The PDK used here is IHP SG13G2 with a modified .lib file: the timing, capacitance and power values were changed, while the .lef, .gds and wire RC files are unchanged. All results below are for the modified .lib, and differ from what the original PDK gives.

--- config.mk ---
export PLATFORM = ihp-sg13g2
export DESIGN_NAME = cpu_io_peripheral
export DESIGN_NICKNAME = d
export VERILOG_FILES = /design/src/rtl/cpu_io_peripheral.sv
export SDC_FILE = /design/constraint.sdc
export NUM_CORES = 1
export LEC_CHECK = 0
export ABC_AREA = 1
export BUFFER_PORTS_ARGS = -buffer_cell sg13g2_buf_2
export CAP_MARGIN = 10
export CORE_ASPECT_RATIO = 1.4
export CORE_UTILIZATION = 53
export CTS_BUF_LIST = sg13g2_buf_8 sg13g2_buf_16
export DETAILED_ROUTE_END_ITERATION = 10
export GPL_TIMING_DRIVEN = 0
export HOLD_SLACK_MARGIN = 0.03
export LIB_FILES = /design/modified/sg13g2_stdcell_typ_1p20V_25C.lib
export PLACE_DENSITY = 0.76
export SETUP_SLACK_MARGIN = 0.3
export SKIP_LAST_GASP = 1
export SLEW_MARGIN = 40
export SYNTH_ARGS = -nofsm -noshare
export SYNTH_HDL_FRONTEND = slang
export SYNTH_SLANG_ARGS = --single-unit
--- constraint.sdc ---
create_clock -name clk -period 1.9 [get_ports clk]
set_input_delay 0.57 -clock clk [delete_from_list [all_inputs] [get_ports clk]]
set_output_delay 0.57 -clock clk [all_outputs]
set_load 0.01 [all_outputs]
--- src/rtl/cpu_io_peripheral.sv ---
// Purpose : far-end CPU I/O device; input FIFO feeding the CPU input_port with an
//           arrival interrupt, output FIFO capturing CPU OUT writes for an external consumer.
// Latency : 1 cycle from a push/write edge to visibility on input_port / ext_out_*;
//           interrupt rises the cycle after the first push into an empty input FIFO.
// Backpressure: ext_in_ready drops when the input FIFO is full; CPU writes into a
//           full output FIFO (with no simultaneous drain) are dropped and flagged sticky.
//
// Ports:
//   clk, reset          clock, async active-low reset
//   ext_in_*            valid/ready byte stream from the external source
//   input_port, in_rd   head of the input FIFO to the CPU, one-cycle pop strobe
//   interrupt           IRQ_CYCLES-wide pulse per empty->non-empty input burst
//   cpu_out, out_wr     CPU OUT byte and its one-cycle capture strobe
//   ext_out_*           valid/ready byte stream to the external consumer
//   in_count            input FIFO occupancy
//   out_overflow        sticky: a CPU write was dropped
module cpu_io_peripheral #(
  parameter int IN_DEPTH   = 4,
  parameter int OUT_DEPTH  = 4,
  parameter int IRQ_CYCLES = 2
) (
  input  logic                      clk,
  input  logic                      reset,
  input  logic [7:0]                ext_in_data,
  input  logic                      ext_in_valid,
  output logic                      ext_in_ready,
  output logic [7:0]                input_port,
  input  logic                      in_rd,
  output logic                      interrupt,
  input  logic [7:0]                cpu_out,
  input  logic                      out_wr,
  output logic [7:0]                ext_out_data,
  output logic                      ext_out_valid,
  input  logic                      ext_out_ready,
  output logic [$clog2(IN_DEPTH):0] in_count,
  output logic                      out_overflow
);

  localparam int IN_AW  = $clog2(IN_DEPTH);
  localparam int OUT_AW = $clog2(OUT_DEPTH);
  localparam int IRQ_W  = $clog2(IRQ_CYCLES + 1);

  localparam logic [IN_AW:0]    IN_FULL  = (IN_AW + 1)'(IN_DEPTH);
  localparam logic [OUT_AW:0]   OUT_FULL = (OUT_AW + 1)'(OUT_DEPTH);
  localparam logic [IRQ_W-1:0]  IRQ_LOAD = IRQ_W'(IRQ_CYCLES);
  localparam logic [IRQ_W-1:0]  IRQ_LAST = IRQ_W'(1);

  // ---------------------------------------------------------------------------
  // Input FIFO
  // ---------------------------------------------------------------------------
  logic [7:0]       in_mem [IN_DEPTH];
  logic [IN_AW-1:0] in_wr_ptr;
  logic [IN_AW-1:0] in_rd_ptr;
  logic [IN_AW:0]   in_cnt;
  logic             in_empty;
  logic             in_push;
  logic             in_pop;

  assign in_empty     = (in_cnt == '0);
  // Gated by reset so nothing is accepted while the block is held in reset.
  assign ext_in_ready = reset & (in_cnt != IN_FULL);
  assign in_push      = ext_in_valid & ext_in_ready;
  // A pop on an empty FIFO is ignored, even if a push lands in the same cycle.
  assign in_pop       = in_rd & ~in_empty;

  always_ff @(posedge clk or negedge reset) begin
    if (!reset) begin
      in_wr_ptr <= '0;
      in_rd_ptr <= '0;
      in_cnt    <= '0;
    end else begin
      if (in_push) in_wr_ptr <= in_wr_ptr + 1'b1;
      if (in_pop)  in_rd_ptr <= in_rd_ptr + 1'b1;
      case ({in_push, in_pop})
        2'b10:   in_cnt <= in_cnt + 1'b1;
        2'b01:   in_cnt <= in_cnt - 1'b1;
        default: in_cnt <= in_cnt;
      endcase
    end
  end

  // Storage needs no reset: the head is masked to 8'h00 whenever the FIFO is empty.
  always_ff @(posedge clk) begin
    if (in_push) in_mem[in_wr_ptr] <= ext_in_data;
  end

  assign input_port = in_empty ? 8'h00 : in_mem[in_rd_ptr];
  assign in_count   = in_cnt;

  // ---------------------------------------------------------------------------
  // Interrupt FSM
  // ---------------------------------------------------------------------------
  typedef enum logic [1:0] {
    IRQ_IDLE  = 2'd0,
    IRQ_PULSE = 2'd1,
    IRQ_WAIT  = 2'd2
  } irq_state_t;

  irq_state_t       irq_state;
  irq_state_t       irq_state_nxt;
  logic [IRQ_W-1:0] irq_cnt;
  logic [IRQ_W-1:0] irq_cnt_nxt;
  logic             first_push;

  assign first_push = in_push & in_empty;

  always_ff @(posedge clk or negedge reset) begin
    if (!reset) begin
      irq_state <= IRQ_IDLE;
      irq_cnt   <= '0;
    end else begin
      irq_state <= irq_state_nxt;
      irq_cnt   <= irq_cnt_nxt;
    end
  end

  always_comb begin
    irq_state_nxt = irq_state;
    irq_cnt_nxt   = irq_cnt;
    case (irq_state)
      IRQ_IDLE: begin
        if (first_push) begin
          irq_state_nxt = IRQ_PULSE;
          irq_cnt_nxt   = IRQ_LOAD;
        end
      end
      IRQ_PULSE: begin
        // Pulse always runs its full width, even if the CPU drains the FIFO meanwhile.
        irq_cnt_nxt = irq_cnt - 1'b1;
        if (irq_cnt == IRQ_LAST) irq_state_nxt = IRQ_WAIT;
      end
      IRQ_WAIT: begin
        // An empty FIFO here ends the burst; a push into it in the same
        // cycle starts the next burst straight away so its pulse is not lost.
        if (first_push) begin
          irq_state_nxt = IRQ_PULSE;
          irq_cnt_nxt   = IRQ_LOAD;
        end else if (in_empty) begin
          irq_state_nxt = IRQ_IDLE;
        end
      end
      default: begin
        irq_state_nxt = IRQ_IDLE;
        irq_cnt_nxt   = '0;
      end
    endcase
  end

  assign interrupt = (irq_state == IRQ_PULSE);

  // ---------------------------------------------------------------------------
  // Output FIFO
  // ---------------------------------------------------------------------------
  logic [7:0]        out_mem [OUT_DEPTH];
  logic [OUT_AW-1:0] out_wr_ptr;
  logic [OUT_AW-1:0] out_rd_ptr;
  logic [OUT_AW:0]   out_cnt;
  logic              out_full;
  logic              out_rd;
  logic              out_push;

  assign out_full      = (out_cnt == OUT_FULL);
  assign ext_out_valid = (out_cnt != '0);
  assign out_rd        = ext_out_valid & ext_out_ready;
  // A write into a full FIFO is still taken when the head leaves in the same cycle.
  assign out_push      = out_wr & (~out_full | out_rd);

  always_ff @(posedge clk or negedge reset) begin
    if (!reset) begin
      out_wr_ptr   <= '0;
      out_rd_ptr   <= '0;
      out_cnt      <= '0;
      out_overflow <= 1'b0;
    end else begin
      if (out_push) out_wr_ptr <= out_wr_ptr + 1'b1;
      if (out_rd)   out_rd_ptr <= out_rd_ptr + 1'b1;
      case ({out_push, out_rd})
        2'b10:   out_cnt <= out_cnt + 1'b1;
        2'b01:   out_cnt <= out_cnt - 1'b1;
        default: out_cnt <= out_cnt;
      endcase
      if (out_wr & ~out_push) out_overflow <= 1'b1;
    end
  end

  always_ff @(posedge clk) begin
    if (out_push) out_mem[out_wr_ptr] <= cpu_out;
  end

  assign ext_out_data = ext_out_valid ? out_mem[out_rd_ptr] : 8'h00;

endmodule

--- ihp-sg13g2_excerpts/config.mk ---
# From ihp-sg13g2/config.mk (excerpt)
# A value set with ?= is a default, which the design's own settings replace.
export DONT_USE_CELLS += \
sg13g2_lgcp_1 \
sg13g2_sighold \
sg13g2_slgcp_1 \
sg13g2_dfrbp_2
export IO_PLACER_V ?= Metal2
export IO_PLACER_H ?= Metal3
export MIN_ROUTING_LAYER    ?= Metal2
export MAX_ROUTING_LAYER    ?= Metal5
--- ihp-sg13g2_excerpts/tech.lef ---
# From ihp-sg13g2/lef/sg13g2_tech.lef (excerpt)
LAYER Metal2
  TYPE ROUTING ;
  DIRECTION VERTICAL ;
  PITCH 0.48 ;
  WIDTH 0.20 ;
END Metal2
LAYER Metal3
  TYPE ROUTING ;
  DIRECTION HORIZONTAL ;
  PITCH 0.42 ;
  WIDTH 0.20 ;
END Metal3
LAYER Metal4
  TYPE ROUTING ;
  DIRECTION VERTICAL ;
  PITCH 0.48 ;
  WIDTH 0.20 ;
END Metal4
LAYER Metal5
  TYPE ROUTING ;
  DIRECTION HORIZONTAL ;
  PITCH 0.42 ;
  WIDTH 0.20 ;
END Metal5
# From ihp-sg13g2/lef/sg13g2_stdcell.lef (excerpt)
SITE CoreSite
  CLASS CORE ;
  SIZE 0.48 BY 3.78 ;
END CoreSite
--- ihp-sg13g2_excerpts/setRC.tcl ---
# From ihp-sg13g2/setRC.tcl (excerpt)
# Resistance in kohm and capacitance in pF, per um of wire. Final timing uses extracted values instead.
set_layer_rc -layer Metal2 -resistance 2.53519E-03 -capacitance 1.69121E-04
set_layer_rc -layer Metal3 -resistance 1.54329E-03 -capacitance 1.82832E-04
set_layer_rc -layer Metal4 -resistance 6.31424E-04 -capacitance 1.66454E-04
set_layer_rc -layer Metal5 -resistance 6.84051E-04 -capacitance 8.57431E-05
set_wire_rc -signal -resistance 2.07259E-03 -capacitance 1.73072E-04
set_wire_rc -clock -resistance 2.48603E-03 -capacitance 1.44812E-04
--- ihp-sg13g2_excerpts/modified/cells.lib ---
/* modified .lib: these are not the original PDK's values */
/* Excerpt of the modified library that the flow read. Cells: for some kinds of gate, the type with
   the most instances after synthesis of run 1. Some cells of the worst setup path after layout of
   run 1 are included. Delay tables are given for some arcs of that path, cut to the rows and
   columns near its slews and loads. Of an arc's conditions, only those that set its delay on the
   path are kept. The other tables are samples, cut to their first index points. Other cells,
   attributes and tables are omitted. */
/* /design/modified/sg13g2_stdcell_typ_1p20V_25C.lib (modified) */
library (sg13g2_stdcell_typ_1p20V_25C) {
  delay_model : table_lookup;
  capacitive_load_unit (1,pf);
  leakage_power_unit : "1pW";
  time_unit : "1ns";
  voltage_unit : "1V";
  nom_voltage : 1.2;
  power_lut_template (POWER_7x7ds1) {
    variable_1 : input_transition_time;
    variable_2 : total_output_net_capacitance;
  }
  lu_table_template (TIMING_DELAY_7x7ds1) {
    variable_1 : input_net_transition;
    variable_2 : total_output_net_capacitance;
  }
  power_lut_template (passive_POWER_7x1ds1) {
    variable_1 : input_transition_time;
  }
  cell (sg13g2_a21oi_1) {
    area : 9.072;
    cell_leakage_power : 111.043;
    pin (Y) {
      direction : "output";
      function : "!((A1*A2)+B1)";
      timing () {
        related_pin : "A1";
        timing_sense : negative_unate;
        timing_type : combinational;
        cell_rise (TIMING_DELAY_7x7ds1) {
          index_1 ("0.0186, 0.0966");
          index_2 ("0.001, 0.0234");
          values ( \
            "0.0623906, 0.237675", \
            "0.0966216, 0.280845" \
          );
        }
      }
      timing () {
        related_pin : "A2";
        timing_sense : negative_unate;
        timing_type : combinational;
        cell_rise (TIMING_DELAY_7x7ds1) {
          index_1 ("0.0966, 0.174, 0.3294, 0.6408");
          index_2 ("0.001, 0.0234");
          values ( \
            "0.110556, 0.292117", \
            "0.133181, 0.329143", \
            "0.162739, 0.394421", \
            "0.198967, 0.499237" \
          );
        }
      }
      internal_power () {
        related_pin : "B1";
        rise_power (POWER_7x7ds1) {
          index_1 ("0.0186, 0.0966");
          index_2 ("0.001, 0.0234, 0.039");
          values ( \
            "0.00125672, 0.00150747, 0.00148434", \
            "0.00122341, 0.00136801, 0.00139492" \
          );
        }
      }
    }
    pin (A1) {
      direction : "input";
      capacitance : 0.00280295;
    }
    pin (A2) {
      direction : "input";
      capacitance : 0.00283603;
    }
    pin (B1) {
      direction : "input";
      capacitance : 0.00267681;
    }
  }
  cell (sg13g2_and2_1) {
    area : 9.072;
    cell_leakage_power : 134.858;
    pin (X) {
      direction : "output";
      function : "(A*B)";
      timing () {
        related_pin : "A";
        timing_sense : positive_unate;
        timing_type : combinational;
        cell_rise (TIMING_DELAY_7x7ds1) {
          index_1 ("0.0186, 0.0966, 0.174");
          index_2 ("0.001, 0.0234");
          values ( \
            "0.0881757, 0.179659", \
            "0.130988, 0.223766", \
            "0.159083, 0.252959" \
          );
        }
      }
    }
    pin (A) {
      direction : "input";
      capacitance : 0.00226288;
    }
    pin (B) {
      direction : "input";
      capacitance : 0.00225715;
    }
  }
  cell (sg13g2_buf_1) {
    area : 7.2576;
    cell_leakage_power : 105.904;
    pin (X) {
      direction : "output";
      function : "A";
    }
    pin (A) {
      direction : "input";
      capacitance : 0.00244446;
    }
  }
  cell (sg13g2_buf_2) {
    area : 9.072;
    pin (X) {
      direction : "output";
      function : "A";
      timing () {
        related_pin : "A";
        timing_sense : positive_unate;
        timing_type : combinational;
        cell_rise (TIMING_DELAY_7x7ds1) {
          index_1 ("0.0966, 0.174");
          index_2 ("0.001, 0.0468");
          values ( \
            "0.119691, 0.210845", \
            "0.150698, 0.243749" \
          );
        }
      }
    }
    pin (A) {
      direction : "input";
      capacitance : 0.0028288;
    }
  }
  cell (sg13g2_buf_8) {
    area : 23.5872;
    pin (X) {
      direction : "output";
      function : "A";
      timing () {
        related_pin : "A";
        timing_sense : positive_unate;
        timing_type : combinational;
        cell_fall (TIMING_DELAY_7x7ds1) {
          index_1 ("0.0186, 0.0966");
          index_2 ("0.001, 0.1872, 0.312");
          values ( \
            "0.0806922, 0.164588, 0.210307", \
            "0.128253, 0.213697, 0.259493" \
          );
        }
      }
    }
    pin (A) {
      direction : "input";
      capacitance : 0.00925104;
    }
  }
  cell (sg13g2_dfrbpq_1) {
    area : 48.9888;
    cell_leakage_power : 607.514;
    pin (Q) {
      direction : "output";
      function : "IQ";
    }
    pin (CLK) {
      direction : "input";
      capacitance : 0.00229883;
      internal_power () {
        rise_power (passive_POWER_7x1ds1) {
          index_1 ("0.0186, 0.0966");
          values ( \
            "0.00883744, 0.0085284" \
          );
        }
      }
    }
    pin (D) {
      direction : "input";
      capacitance : 0.00117828;
    }
    pin (RESET_B) {
      direction : "input";
      capacitance : 0.00422193;
    }
    ff (IQ,IQN) {
      clear : "RESET_B'";
      clocked_on : "CLK";
      next_state : "D";
    }
  }
  cell (sg13g2_dfrbpq_2) {
    area : 50.8032;
    pin (Q) {
      direction : "output";
      function : "IQ";
      timing () {
        related_pin : "CLK";
        timing_sense : non_unate;
        timing_type : rising_edge;
        cell_rise (TIMING_DELAY_7x7ds1) {
          index_1 ("0.0186, 0.0966");
          index_2 ("0.001, 0.0468");
          values ( \
            "0.339982, 0.485667", \
            "0.416207, 0.561874" \
          );
        }
      }
    }
    pin (CLK) {
      direction : "input";
      capacitance : 0.00230662;
    }
    pin (D) {
      direction : "input";
      capacitance : 0.00118132;
    }
    pin (RESET_B) {
      direction : "input";
      capacitance : 0.0042585;
    }
    ff (IQ,IQN) {
      clear : "RESET_B'";
      clocked_on : "CLK";
      next_state : "D";
    }
  }
  cell (sg13g2_inv_1) {
    area : 5.4432;
    cell_leakage_power : 54.8128;
    pin (Y) {
      direction : "output";
      function : "!(A)";
    }
    pin (A) {
      direction : "input";
      capacitance : 0.00298215;
    }
  }
  cell (sg13g2_inv_4) {
    area : 10.8864;
    pin (Y) {
      direction : "output";
      function : "!(A)";
      timing () {
        related_pin : "A";
        timing_sense : negative_unate;
        timing_type : combinational;
        cell_fall (TIMING_DELAY_7x7ds1) {
          index_1 ("0.0186, 0.0966");
          index_2 ("0.001, 0.0936");
          values ( \
            "0.0190296, 0.0843737", \
            "0.037417, 0.137682" \
          );
        }
      }
    }
    pin (A) {
      direction : "input";
      capacitance : 0.0116699;
    }
  }
  cell (sg13g2_nand2_2) {
    area : 10.8864;
    cell_leakage_power : 97.9629;
    pin (Y) {
      direction : "output";
      function : "!(A*B)";
      timing () {
        related_pin : "A";
        timing_sense : negative_unate;
        timing_type : combinational;
        cell_rise (TIMING_DELAY_7x7ds1) {
          index_1 ("0.0186, 0.0966");
          index_2 ("0.001, 0.0468");
          values ( \
            "0.0427296, 0.181189", \
            "0.0814513, 0.270346" \
          );
        }
      }
    }
    pin (A) {
      direction : "input";
      capacitance : 0.00598303;
    }
    pin (B) {
      direction : "input";
      capacitance : 0.00611305;
    }
  }
  cell (sg13g2_nor2_1) {
    area : 7.2576;
    cell_leakage_power : 91.2159;
    pin (Y) {
      direction : "output";
      function : "!(A+B)";
      timing () {
        related_pin : "A";
        timing_sense : negative_unate;
        timing_type : combinational;
        cell_rise (TIMING_DELAY_7x7ds1) {
          index_1 ("0.0186, 0.0966, 0.174");
          index_2 ("0.001, 0.0234, 0.039");
          values ( \
            "0.0671166, 0.276667, 0.420314", \
            "0.104977, 0.326464, 0.470594", \
            "0.125549, 0.369914, 0.515882" \
          );
        }
      }
      internal_power () {
        related_pin : "B";
        rise_power (POWER_7x7ds1) {
          index_1 ("0.0186, 0.0966");
          index_2 ("0.001, 0.0234");
          values ( \
            "0.00145998, 0.00173305", \
            "0.00140546, 0.0015675" \
          );
        }
      }
    }
    pin (A) {
      direction : "input";
      capacitance : 0.00252376;
    }
    pin (B) {
      direction : "input";
      capacitance : 0.00242282;
    }
  }
  cell (sg13g2_o21ai_1) {
    area : 9.072;
    cell_leakage_power : 162.099;
    pin (Y) {
      direction : "output";
      function : "!((A1+A2)*B1)";
      timing () {
        related_pin : "B1";
        timing_sense : negative_unate;
        timing_type : combinational;
        when : "(!A1 * A2)";
        cell_fall (TIMING_DELAY_7x7ds1) {
          index_1 ("0.0966, 0.174, 0.3294");
          index_2 ("0.001, 0.0234");
          values ( \
            "0.0949396, 0.305074", \
            "0.11536, 0.367517", \
            "0.141485, 0.463806" \
          );
        }
      }
    }
    pin (A1) {
      direction : "input";
      capacitance : 0.00350641;
    }
    pin (A2) {
      direction : "input";
      capacitance : 0.00347422;
    }
    pin (B1) {
      direction : "input";
      capacitance : 0.00333802;
    }
  }
  cell (sg13g2_tiehi) {
    area : 7.2576;
    cell_leakage_power : 40.0656;
    pin (L_HI) {
      direction : "output";
      function : "1";
    }
  }
  cell (sg13g2_xnor2_1) {
    area : 14.5152;
    cell_leakage_power : 136.337;
    pin (Y) {
      direction : "output";
      function : "!(A^B)";
      timing () {
        related_pin : "A";
        timing_sense : non_unate;
        timing_type : combinational;
        cell_rise (TIMING_DELAY_7x7ds1) {
          index_1 ("0.0186, 0.0966");
          index_2 ("0.001, 0.0234, 0.039");
          values ( \
            "0.0641874, 0.21997, 0.326089", \
            "0.0966866, 0.257928, 0.364477" \
          );
        }
      }
    }
    pin (A) {
      direction : "input";
      capacitance : 0.00449743;
    }
    pin (B) {
      direction : "input";
      capacitance : 0.00407065;
    }
  }
}
The following results are with the modified .lib, not the original.
; Yosys cells after proc, flatten, opt, wreduce, memory -nomap -nowiden
; Memory sizes are Yosys's and may differ from the RTL's.
; Cells that the tools add are included.
[totals]
regBits = 19
ramBits = 64
memories = 2
out_inout_bits = 23
[op_classes]
mux = 15
bitwise = 11
reduce_logical = 7
eq_ne = 13
n_addsub = 9
[memory_table]
columns = memory, words, word_bits, read_ports, rd_ports_with_merged_regs, wr, line
row1 = in_mem, 4, 8, 1, 0, 1, 51  ; logic [7:0] in_mem [IN_DEPTH];
row2 = out_mem, 4, 8, 1, 0, 1, 154  ; logic [7:0] out_mem [OUT_DEPTH];
[ops]
columns = op, n
row1 = $mux 8, 2
row2 = $pmux 3 s2, 2
row3 = $mux 2, 5
row4 = $add 2x1->2 const B, 4
row5 = $eq 2x1->1 const B, 4
row6 = $and 1x1->1, 7
row7 = $add 3x1->3 const B, 2
row8 = $eq 2x2->1 const B, 3
row9 = $ne 3x3->1 const B, 2
row10 = $pmux 2 s3, 1
row11 = $sub 3x1->3 const B, 2
row12 = $mux 1, 4
row13 = $ne 2x1->1 const B, 2
row14 = $pmux 2 s2, 1
row15 = $reduce_bool 2->1, 2
row16 = $eq 3x3->1 const B, 1
row17 = $logic_not 3->1, 1
row18 = $not 1->1, 3
row19 = $reduce_and 3->1, 1
row20 = $reduce_bool 3->1, 1
row21 = $logic_not 2->1, 1
row22 = $ne 2x2->1 const B, 1
row23 = $reduce_or 2->1, 1
row24 = $sub 2x1->2 const B, 1
row25 = $or 1x1->1, 1

; Depth between registers and ports, before layout
; Gate-level depths: netlist of run 1.
[logic_depth]
ltp_word = 6
mapped_depth = 9
depth_no_buf = 9

; Worst setup path before layout of run 1
; Ideal clock, no wire load.
[synth_path]
kind = register -> register
startpoint = register in_cnt[0], in the netlist in_count[0]
endpoint = memory in_mem[1][5]
slack_ns = -0.055
path_stages_with_launch = 8
period_less_slack_ns = 1.955
arrival_time_ns = 1.701
n_path_buf = 1
cell_sequence = dfrbpq_1 > nor2_2 > a21oi_2 > nand2_2 > nor3_2 > buf_8 > nor2_2 > a21oi_2
[synth_via]
elab_chain_len = 5
[synth_rtl]
columns = element, line
row1 = from (decl), 54  ; logic [IN_AW:0] in_cnt;
row2 = from (signal assigned), 75  ; 2'b10: in_cnt <= in_cnt + 1'b1;
row3 = from (signal assigned), 76  ; 2'b01: in_cnt <= in_cnt - 1'b1;
row4 = from (signal assigned), 77  ; default: in_cnt <= in_cnt;
row5 = $ne 3x3->1, 61  ; assign ext_in_ready = reset & (in_cnt != IN_FULL);
row6 = $and 1x1->1, 61
row7 = via ext_in_ready, 26  ; output logic ext_in_ready,
row8 = $and 1x1->1, 62  ; assign in_push = ext_in_valid & ext_in_ready;
row9 = $mux 1, 84  ; if (in_push) in_mem[in_wr_ptr] <= ext_in_data;
row10 = $mux 1 (not written as such), 84
row11 = to (decl), 51
; The timed path passes the listed nets, and every way through them passes these cells.

; Final worst setup path of run 1
[layout_path]
startpoint = register in_rd_ptr[0]
endpoint = output input_port[1]
[layout_via]
elab_chain_len = 2
[layout_rtl]
columns = element, line
row1 = from (decl), 53  ; logic [IN_AW-1:0] in_rd_ptr;
row2 = from (signal assigned), 73  ; if (in_pop) in_rd_ptr <= in_rd_ptr + 1'b1;
row3 = $mem_v2 4x8, -
row4 = $mux 8, 87  ; assign input_port = in_empty ? 8'h00 : in_mem[in_rd_ptr];
row5 = to (decl), 27  ; output logic [7:0] input_port,
; No other way between the ends.

; The excerpt's cells in the synthesized netlist of run 1
[synth_cells_by_type]
columns = cell, n, area_um2
row1 = a21oi_1, 123, 1115.9
row2 = inv_1, 96, 522.5
row3 = dfrbpq_1, 83, 4066.1
row4 = nor2_1, 77, 558.8
row5 = o21ai_1, 32, 290.3
row6 = xnor2_1, 13, 188.7
row7 = buf_1, 12, 87.1
row8 = nand2_2, 5, 54.4
row9 = buf_8, 2, 47.2
row10 = and2_1, 2, 18.1
row11 = buf_2, 2, 18.1
row12 = tiehi, 1, 7.3
row13 = types not in the excerpt (10), 30, 352.0
row14 = all cells, 478, 7326.5

; Worst setup path after layout of run 1, arc by arc
; Extracted parasitics: loads include the wires, and delays are computed at the effective capacitance, not at the whole load.
[layout_path_start]
kind = register -> output
launch_clock_arrival_ns = 0.4012
[layout_path_arcs]
columns = cell, pins, edge_in_out, wire_delay_in_ns, input_transition_ns, load_cap_pF, cell_delay_ns
row1 = dfrbpq_2, CLK to Q, rise to rise, 0.0000, 0.0390, 0.0152, 0.4049
row2 = inv_4, A to Y, rise to fall, 0.0003, 0.0891, 0.0542, 0.0901
row3 = buf_8, A to X, fall to fall, 0.0008, 0.0723, 0.0317, 0.1272
row4 = a21oi_1, A1 to Y, fall to rise, 0.0005, 0.0363, 0.0108, 0.1480
row5 = o21ai_1, B1 to Y, rise to fall, 0.0002, 0.1531, 0.0120, 0.2279
row6 = a21oi_1, A2 to Y, fall to rise, 0.0003, 0.1856, 0.0096, 0.2119
row7 = buf_2, A to X, rise to rise, 0.0002, 0.1541, 0.0147, 0.1704
[layout_path_end]
arrival_time_ns = 1.7840
t_required_ns = 1.3300
slack_ns = -0.4540

The following results are with the modified .lib, not the original.
==> results of run 1 <==
-- flip-flops by register name, indices dropped and copies added (netlist names) --
name	flops
in_count	3
in_mem	32
in_rd_ptr	2
in_wr_ptr	2
irq_cnt	2
irq_state	2
out_cnt	3
out_mem	32
out_overflow	1
out_rd_ptr	2
out_wr_ptr	2
-- cell usage in the layout, fill, tap and decap left out, types with 13 or more instances in the layout --
cell type	count
inv_1	98
a21oi_2	81
dfrbpq_1	74
nor2_2	73
buf_1	70
buf_2	64
tiehi	64
a21oi_1	48
buf_8	35
o21ai_1	32
buf_16	28
xnor2_1	13
-- power by group through the flow --
| stage | logic (mW) | clock network (mW) | registers [mW] |
|---|---|---|---|
| 2_1_floorplan | 1.23 | 0 | 2.98 |
| 3_3_place_gp | 1.79 | 0 | 3.02 |
| 3_5_place_dp | 1.96 | 0 | 3.04 |
| 4_1_cts | 2.86 | 1.70 | 3.04 |
| 5_1_grt | 3.73 | 1.78 | 3.15 |
| 6_report | 3.43 | 1.70 | 3.09 |
-- routing by layer --
layer	vias up	part of all wire	track usage
Metal1	2056	-	-
Metal2	2009	0.57	0.294
Metal3	241	0.33	0.122
Metal4	2	0.10	0.0175
Metal5	-	0.00025	0
-- worst max-delay path, cell delays in order (launching register included) --
cell and delay (ns):
dfrbpq_2 0.40, inv_4 0.09, buf_8 0.13, a21oi_1 0.15
o21ai_1 0.23, a21oi_1 0.21, buf_2 0.17
-- repair_timing --
| item | CTS | global route |
|---|---|---|
| setup buffers | 76 | 30 |
| resized for setup | 170 | 87 |
| gates cloned | 0 | 0 |
| setup endpoints to repair | 97 | 100 |
| pin swaps | 42 | 35 |
-- area by class of cell --
cell class	count	area share
plain buffers	16	0.0301
clock buffers	17	0.0638
clock inverters	13	0.00602
inverters	97	0.0505
multi-input cells	281	0.277
flip-flops and latches	83	0.348
tie cells	64	0.0395
repair buffers	171	0.186
-- cells by family (layout without fill, tap and decap cells) --
logic type	Yosys count	in the layout	synth area share
AOI/OAI and AO/OA	162	162	0.205
buffers and inverters	113	314	0.0931
and+or+nand+nor	104	104	0.116
DFF	83	83	0.555
xor gates and xnor gates	15	15	0.0297
other	1	64	0.000991
-- metrics by stage --
| step | total power, mW | TNS, ns | cells |
|---|---|---|---|
| finish | 8.22 | -15.41 | 742 |
| global placement | 4.81 | -20.47 | 585 |
| global route | 8.66 | -25.95 | 742 |
| floorplan | 4.21 | -0.120 | 541 |
| detailed placement | 5.00 | -53.18 | 606 |
| CTS | 7.59 | -6.02 | 712 |
-- synthesized netlist by cell type --
cell      count
buf_8         2
inv_1        96
xnor2_1      13
nand2_2       5
buf_2         2
a22oi_1       1
and2_1        2
o21ai_1      32
nor3_2        4
nor2_2        7
nor2b_1       2
inv_2         1
xor2_1        2
nor4_1        1
dfrbpq_1     83
tiehi         1
buf_1        12
nand2_1       4
a21oi_1     123
a21oi_2       6
nor3_1        2
nor2_1       77
-- path summary, 6_finish.rpt --
check | from | endpoint | slack, ns | cells after the start
min reg2reg | out_mem[1][2] | out_mem[1][2] | 0.56 | 2
max reg2reg | in_count[1] | in_mem[2][7] | -0.29 | 11
max | in_rd_ptr[0] | input_port[1] | -0.45 | 6
max in group asynchronous | reset | out_wr_ptr[0] | 0.93 | 2
min | ext_in_data[6] | in_mem[0][6] | 0.47 | 3
min in group asynchronous | reset | in_count[2] | 0.72 | 3
==> run metrics, run 1 <==
Initial DRC Count=roughly 300; minimum clock period=2.35 ns; Vias=approximately 4,300; final worst setup slack=-0.454 ns; drt drc=0; final hold violation count=0; routed vias/inst=~5.8; maxcap violations=0; largest cells by area after synthesis=dfrbpq_1 55%, a21oi_1 15%, nor2_1 7.6%; register area=between 4000 and 5000 um^2; post-synth cell types=22; die area=around 23,000 um^2; post-synthesis instance total=about 480; multi-input logic area=about 3200 um^2; Initial Utilization=0.544; post-synth top area share=0.555; Psw=2.85 mW; worst hold slack=0.467 ns; number of fill cells=approximately 370; worst-path maximum fanout=5; CORE AREA=between 10,000 and 15,000 um^2; Routed Metal4 length=around 2000 um; WP data arrival=approximately 1.8 ns; HPWL Detailed=roughly 11,000 um; hold buffers post-CTS=0; CTS max path bufs=2; routed wl Metal3=roughly 6500 um; setup violators final=between 80 and 90; vias in the first global route=4,048; RSZ-0062 raised after global routing=true; Netlist Area Pre-Place=between 7000 and 8000 um^2; later-pin clock latency in the skew report=a little over 0.4 ns; ratio of final minimum period to clock period=1.24; total CTS buffers=17; Root Buffer=buf_8; Lkg Pwr=approximately 230 nW; failing checks=max-fanout violations, negative setup slack; peak supply drop=0.00663 V; share of cells above drive strength 1=0.435; Synth warnings=1; CTS tree=done; gpl congestion=approximately 0.49; Worst setup EP type=output pin; Design Area, Final=between 10,000 and 15,000 um^2; Die W=between 100 and 150 um; Mapped Avg Cell Area=15.3 um^2; Tot GR Track Use=0.103; H-tree depth=4; Worst Hold Class=input port to flip-flop; Well-Tap Cells=0; pwr dens=700 nW/um^2; Seq/Total Area, Yosys=0.555; global route total overflow=0; worst slew pin tran=roughly 0.33 ns; wire length on Metal2=approximately 11,000 um; area grow syn2layout=60.3%; Place WS=-1.43 ns; Antenna Nets Post-Route=0; Clock Pin Slew Worst Setup and Hold Paths=about 0.040 ns; crit path launch type=flip-flop; max-fanout violation count=1; Nets=between 700 and 800; clock skew=approximately 0.0072 ns; switching share of power=0.347; clock share of power=0.206; CTS sink cnt=83; post-synth top area cell=dfrbpq_1; Pins Over Slew Limit=0; Worst slew margin=0.867; CP required=between 1 and 1.5 ns; Pint=5.37 mW; sequential share of power=0.376; #FFs+latches synth=83; Final Util=0.873; Die Height=about 170 um; status=complete, but fails checks; initial antenna violation count=0; Placed Area=8640 um^2; crit path kind=flip-flop to output pin; # diodes=0; row count=36; Total Wirelength=just under 20,000 um; I/O pin count=between 40 and 50; combinational share of power=0.417; Max Fclk=~0.42 GHz; drt pass-1 iters=4; routed len/inst=26.7 um; first-pass GRT wire length=roughly 27,000 um; pin count of the biggest net entering global routing=17; Port Buffers=between 40 and 50
Power figures use the tool's default switching activity.
==> inputs of run 2 (changes only) <==
--- a/config.mk
+++ b/config.mk
@@ -15,7 +15,7 @@
 export GPL_TIMING_DRIVEN = 0
 export HOLD_SLACK_MARGIN = 0.03
 export LIB_FILES = /design/modified/sg13g2_stdcell_typ_1p20V_25C.lib
-export PLACE_DENSITY = 0.76
+export PLACE_DENSITY = 0.78
 export SETUP_SLACK_MARGIN = 0.3
 export SKIP_LAST_GASP = 1
 export SLEW_MARGIN = 40
The following results are with the modified .lib, not the original.
==> run 2 against run 1 <==
  * The run still ends with max-fanout violations, negative setup slack unresolved
  * First-iteration DRC count rose by 3.6%
  * Sequential share of layout area down 0.72 points
  * Register-to-register slack worse by 0.10 ns
  * Design area grew 2.1%
  * Fmax is 4.8% lower
  * Critical path depth grew 1
  * Global-route usage up 0.32 points
  * Cell count shrank 0.94%
  * Core utilization is 1.8 points higher
==> run metrics, run 2 (synthesized netlist as in run 1, its figures left out) <==
ratio of final minimum period to clock period=1.30 (+0.0624); hold buffers post-CTS=0 (unchanged); vias in the first global route=4,041 (-0.17%); crit path kind=flip-flop to output pin; pin count of the biggest net entering global routing=17 (unchanged); Pins Over Slew Limit=0 (unchanged); H-tree depth=4 (unchanged); maxcap violations=0 (unchanged); die area=23,400 um^2 (unchanged); worst hold slack=0.467 ns (+0.000280 ns); CTS tree=done; cell mode on critical path=buf_16; Clock Pin Slew Worst Setup and Hold Paths=0.04 ns (about the same); crit path launch type=flip-flop; HPWL Detailed=10,400 um (-1.6%); status=complete, but fails checks; Worst path max stage delay=0.42 ns (+0.02 ns); Die W=134 um (unchanged); Total Wirelength=22,200 um (+12%); drt drc=0 (unchanged); Worst slew margin=0.865 (-0.00209); Max Fclk=0.404 GHz (-4.8%); I/O pin count=45 (unchanged); CTS sink cnt=83 (unchanged); pwr dens=712 nW/um^2 (+1.8%); # diodes=0 (unchanged); Antenna Nets Post-Route=0 (unchanged); routed vias/inst=6.16 (+6.2%); Die Height=174 um (unchanged); first-pass GRT wire length=27,400 um (+2.8%); number of fill cells=325 (-13%); worst slew pin tran=0.339 ns (+0.00525 ns); initial antenna violation count=0 (unchanged); max-fanout violation count=1 (unchanged); Port Buffers=44 (unchanged); area grow syn2layout=63.7%; global route total overflow=0 (unchanged); critical path's top delay family=buffers and inverters; CORE AREA=13,500 um^2 (unchanged); top flop regs=in_mem: 32 flops, out_mem: 32 flops; gpl congestion=0.473 (-2.6%); row count=36 (unchanged); Lkg Pwr=233 nW (+1.2%); Vias=4,531 (+5.2%); Initial Utilization=0.544 (unchanged); Slowest-stage cell, CP=dfrbpq_2; WP data arrival=1.90 ns (+0.12 ns); commonest non-fill, non-tap cell in the layout=inv_1; final worst setup slack=-0.572 ns (-0.118 ns); Root Buffer=buf_8; RSZ-0062 raised after global routing=true; Nets=746 (-0.93%); final hold violation count=0 (unchanged); Initial DRC Count=319 (+3.6%); WP buf/inv=5 (+2); setup violators final=81 (unchanged); Worst setup EP type=output pin; share of cells above drive strength 1=0.453 (+0.0178); Tot GR Track Use=0.107 (+0.00319); CTS max path bufs=2 (unchanged); failing checks=max-fanout violations, negative setup slack; drt pass-1 iters=5 (+1); Worst Hold Class=input port to flip-flop; minimum clock period=2.47 ns (+0.118 ns); clock skew=0.00784 ns (+0.000616 ns); total CTS buffers=17 (unchanged); commonest cells after routing, fill and taps aside=96 x inv_1, 82 x a21oi_2, 74 x dfrbpq_1, 72 x nor2_2, 66 x buf_2; peak supply drop=0.0161 V (+140%); routed len/inst=30.3 um (+13%); worst-path maximum fanout=8 (+3); Place WS=-1.37 ns (+0.0518 ns); later-pin clock latency in the skew report=0.41 ns (about the same); Well-Tap Cells=0 (unchanged); worst path cell trace=inv_4 > buf_8 > buf_16 > buf_16 > o21ai_1 > a21oi_1 > buf_2; CP required=1.33 ns (about the same)
==> run 2: layout make-up <==
cell class              instances  area (um^2)  share of cell area
flip-flops and latches         83         4080               0.340
repair buffers                164         2380               0.198
inverters                      97          597              0.0498
plain buffers                  16          414              0.0345
clock inverters                13         70.8             0.00590
tie cells                      64          464              0.0387
clock buffers                  17          749              0.0625
multi-input cells             281         3240               0.270
==> run 2: layer usage <==
layer   global-route usage  up-vias  wire [um]
Metal3               0.128      345       7420
Metal4              0.0144        2       3030
Metal1                   -     2041          -
Metal2               0.305     2143      11800
Metal5                   0        -         12
==> run 2: per-stage QoR <==
step                cells   util  area, um^2  power (mW)  setup TNS [ns]
finish                735  0.891       12000        8.54          -19.29
global route          735  0.891       12000        8.95          -28.66
CTS                   690  0.807       10900        7.50           -7.21
detailed placement    606  0.642        8640        5.01          -53.95
global placement      585  0.631        8490        4.85          -21.87
floorplan             541      -        8090        4.21          -0.120
==> run 2: path summary, 6_finish.rpt <==
path                                   start       endpoint  slack (ns)  cells after the start
max in group asynchronous              reset   in_rd_ptr[0]        0.72                      4
min in group asynchronous              reset   irq_state[1]        0.64                      2
worst min-delay path              cpu_out[7]  out_mem[1][7]        0.47                      3
worst min register to register  in_mem[2][6]   in_mem[2][6]        0.57                      2
worst max register to register   in_count[0]   in_mem[3][7]       -0.39                     13
worst max-delay path            in_rd_ptr[0]  input_port[1]       -0.57                      7
==> run 2: worst reg2reg max path, delay by kind of cell, from the launching register on <==
kind,cells,stage delay (ns)
flops,1,0.40
simple gates,4,0.48
compound gates,2,0.20
buf+inv,7,0.94
==> run 2: power by group <==
group	switching, mW	internal (mW)
Sequential	0.340	2.77
Combinational	2.10	1.61
Clock	0.594	1.12
Total	3.04	5.50
==> run 2: timing repair <==
| item | 4_1_cts | 5_1_grt |
|---|---|---|
| setup buffers | 54 | 45 |
| pin swaps | 45 | 37 |
| gates resized for setup | 148 | 132 |
| endpoints found under the setup margin | 95 | 101 |
==> inputs of run 3 (changes only) <==
--- a/config.mk
+++ b/config.mk
@@ -8,14 +8,17 @@
 export ABC_AREA = 1
 export BUFFER_PORTS_ARGS = -buffer_cell sg13g2_buf_2
 export CAP_MARGIN = 10
+export CELL_PAD_IN_SITES_DETAIL_PLACEMENT = 0
+export CELL_PAD_IN_SITES_GLOBAL_PLACEMENT = 2
 export CORE_ASPECT_RATIO = 1.4
-export CORE_UTILIZATION = 53
+export CORE_MARGIN = 24
+export CORE_UTILIZATION = 35
 export CTS_BUF_LIST = sg13g2_buf_8 sg13g2_buf_16
 export DETAILED_ROUTE_END_ITERATION = 10
 export GPL_TIMING_DRIVEN = 0
 export HOLD_SLACK_MARGIN = 0.03
 export LIB_FILES = /design/modified/sg13g2_stdcell_typ_1p20V_25C.lib
-export PLACE_DENSITY = 0.78
+export PLACE_DENSITY_LB_ADDON = 0.1
 export SETUP_SLACK_MARGIN = 0.3
 export SKIP_LAST_GASP = 1
 export SLEW_MARGIN = 40
The following results are with the modified .lib, not the original.
==> run 3 against run 2 <==
  * The flow still finishes with violations (max-fanout violations, negative setup slack)
  * Count of clock-buffer cells in the layout unchanged
  * First-iteration DRC count down 51%
  * Non-clock buffer count up 5
  * Clock power about the same
  * Die area up 60%
  * Worst setup slack better by 0.20 ns
  * Power down 6.2%
  * Critical path type unchanged
  * Largest power group unchanged
==> run metrics, run 3 (synthesized netlist as in run 1, its figures left out) <==
combinational share of power=0.408 (-0.026); status=complete, but fails checks; commonest cells after routing, fill and taps aside=97 x inv_1, 76 x a21oi_2, 74 x dfrbpq_1, 71 x nor2_2, 68 x buf_1; clock skew=0.00934 ns (+0.00150 ns); pwr dens=682 nW/um^2 (-4.2%); CORE AREA=20,300 um^2 (+51%); CP required=1.33 ns (about the same); CTS tree=done; routed wl Metal3=6140 um (-17%); maxcap violations=0 (unchanged); worst slew pin tran=0.277 ns (-0.0620 ns); clock share of power=0.212 (+0.011); final worst setup slack=-0.374 ns (+0.198 ns); drt drc=0 (unchanged); cell mode on critical path=buf_16; Routed Metal4 length=289 um (-90%); Worst slew margin=0.889 (+0.0247); ratio of final minimum period to clock period=1.20 (-0.104); Pint=5.39 mW (-2.0%); share of cells above drive strength 1=0.427 (-0.0260); global-route track usage on Metal2=0.176 (-0.129); Finished Layout Cells=740 (+0.68%); crit path kind=flip-flop to output pin; pin count of the biggest net entering global routing=17 (unchanged); total CTS buffers=17 (unchanged); Die Height=219 um (+26%); routed len/inst=22.8 um (-25%); CTS max path bufs=2 (unchanged); Worst Hold Class=input port to flip-flop; gpl congestion=0.501 (+5.9%); final hold violation count=0 (unchanged); Metal4 Use GR=0 (-0.0144); Total Wirelength=16,900 um (-24%); WP data arrival=1.70 ns (-0.20 ns); max-fanout violation count=1 (unchanged); later-pin clock latency in the skew report=0.41 ns (about the same); critical path's top delay family=buffers and inverters; Nets=751 (+0.67%); Worst setup EP type=output pin; worst hold slack=0.451 ns (-0.0163 ns); Pins Over Slew Limit=0 (unchanged); wire length on Metal2=10,500 um (-11%); row count=44 (+22%); setup violators final=74 (-8.6%); hold buffers post-CTS=0 (unchanged); top flop regs=in_mem: 32 flops, out_mem: 32 flops; Psw=2.61 mW (-14%); CTS sink cnt=83 (unchanged); RSZ-0062 raised after global routing=true; Die W=170 um (+27%); Lkg Pwr=495 nW (+110%); switching share of power=0.326 (-0.0293); H-tree depth=4 (unchanged); GRT busiest layer=Metal2; Metal3 Use GR=0.0840 (-0.0437); Clock Pin Slew Worst Setup and Hold Paths=0.04 ns (about the same); area grow syn2layout=60.3%; Root Buffer=buf_8; first-pass GRT wire length=25,700 um (-5.9%); peak supply drop=0.00904 V (-44%); Antenna Nets Post-Route=0 (unchanged); failing checks=max-fanout violations, negative setup slack; worst path cell trace=buf_8 > inv_8 > buf_16 > buf_16 > buf_16 > o21ai_1 > a21oi_2 > buf_2; worst-path maximum fanout=7 (-1); Well-Tap Cells=0 (unchanged); Port Buffers=44 (unchanged); Inst Count DP=606 (unchanged); crit path launch type=flip-flop; initial antenna violation count=0 (unchanged); WP buf/inv=6 (+1); minimum clock period=2.27 ns (-0.198 ns); global route total overflow=0 (unchanged); commonest non-fill, non-tap cell in the layout=inv_1; Initial DRC Count=155 (-51%); Tot GR Track Use=0.0625 (-0.0441); I/O pin count=45 (unchanged); # diodes=0 (unchanged); vias in the first global route=3,908 (-3.3%); drt pass-1 iters=4 (-1); Vias=3,724 (-18%); HPWL Detailed=11,800 um (+14%); routed vias/inst=5.03 (-18%); Max Fclk=0.440 GHz (+8.7%); die area=37,300 um^2 (+60%); Slowest-stage cell, CP=dfrbpq_2; sequential share of power=0.381 (+0.016); Initial Utilization=0.361 (-0.183); Worst path max stage delay=0.39 ns (-0.03 ns)
-- run 3: cell count changes in the layout (fill, tap and decap cells not counted), sizes merged --
| cell | change |
|---|---|
| buf | +5 |
-- run 3: repair_timing --
item / in CTS / in global routing
pin swaps: 37 / 30
setup endpoints to repair: 96 / 100
setup buffers: 84 / 20
gates resized for setup: 190 / 61
-- run 3: worst paths after layout --
kind	from	to	slack, ns	depth (start not counted)
max	out_rd_ptr[0]	ext_out_data[5]	-0.37	8
max reg2reg	out_cnt[1]	out_mem[3][5]	-0.36	14
min reg2reg	out_mem[1][6]	out_mem[1][6]	0.55	2
min in group asynchronous	reset	irq_cnt[1]	0.74	2
max in group asynchronous	reset	out_wr_ptr[1]	0.94	2
min	cpu_out[6]	out_mem[1][6]	0.45	3
-- run 3: per-stage QoR --
stage,util,instance area (um^2),setup TNS (ns),power (mW),setup slack [ns]
5_1_grt,0.579,11700,-25.75,8.55,-0.505
3_3_place_gp,0.419,8490,-27.88,4.93,-0.755
4_1_cts,0.553,11200,-9.75,7.76,-0.438
2_1_floorplan,-,8090,-0.120,4.21,-0.0349
3_5_place_dp,0.426,8640,-49.24,5.07,-1.25
6_report,0.579,11700,-16.24,8.01,-0.374
-- run 3: power by group through the flow --
stage	Clock [mW]	Combinational [mW]	Sequential, mW
2_1_floorplan	0	1.23	2.98
3_3_place_gp	0	1.91	3.03
3_5_place_dp	0	2.02	3.05
4_1_cts	1.73	2.98	3.04
5_1_grt	1.81	3.63	3.10
6_report	1.70	3.26	3.05
-- run 3: final cells by class --
| class | instances | area, um^2 |
|---|---|---|
| Buffer | 16 | 354 |
| Clock buffer | 17 | 749 |
| Clock inverter | 13 | 70.8 |
| Fill cell | 1125 | 8540 |
| Inverter | 97 | 595 |
| Multi-Input combinational cell | 281 | 3210 |
| Sequential cell | 83 | 4080 |
| Tie cell | 64 | 464 |
| Timing Repair Buffer | 169 | 2220 |
-- run 3: layer usage --
| layer | part of all wire | vias to the layer above |
|---|---|---|
| Metal5 | 0 | - |
| Metal4 | 0.017 | 0 |
| Metal3 | 0.36 | 42 |
| Metal2 | 0.62 | 1640 |
| Metal1 | - | 2042 |
-- run 3: worst min-delay path, delay by kind of cell --
kind            cells  cell delay [ns]
buf+inv             1             0.09
compound gates      1             0.04
simple gates        1             0.09
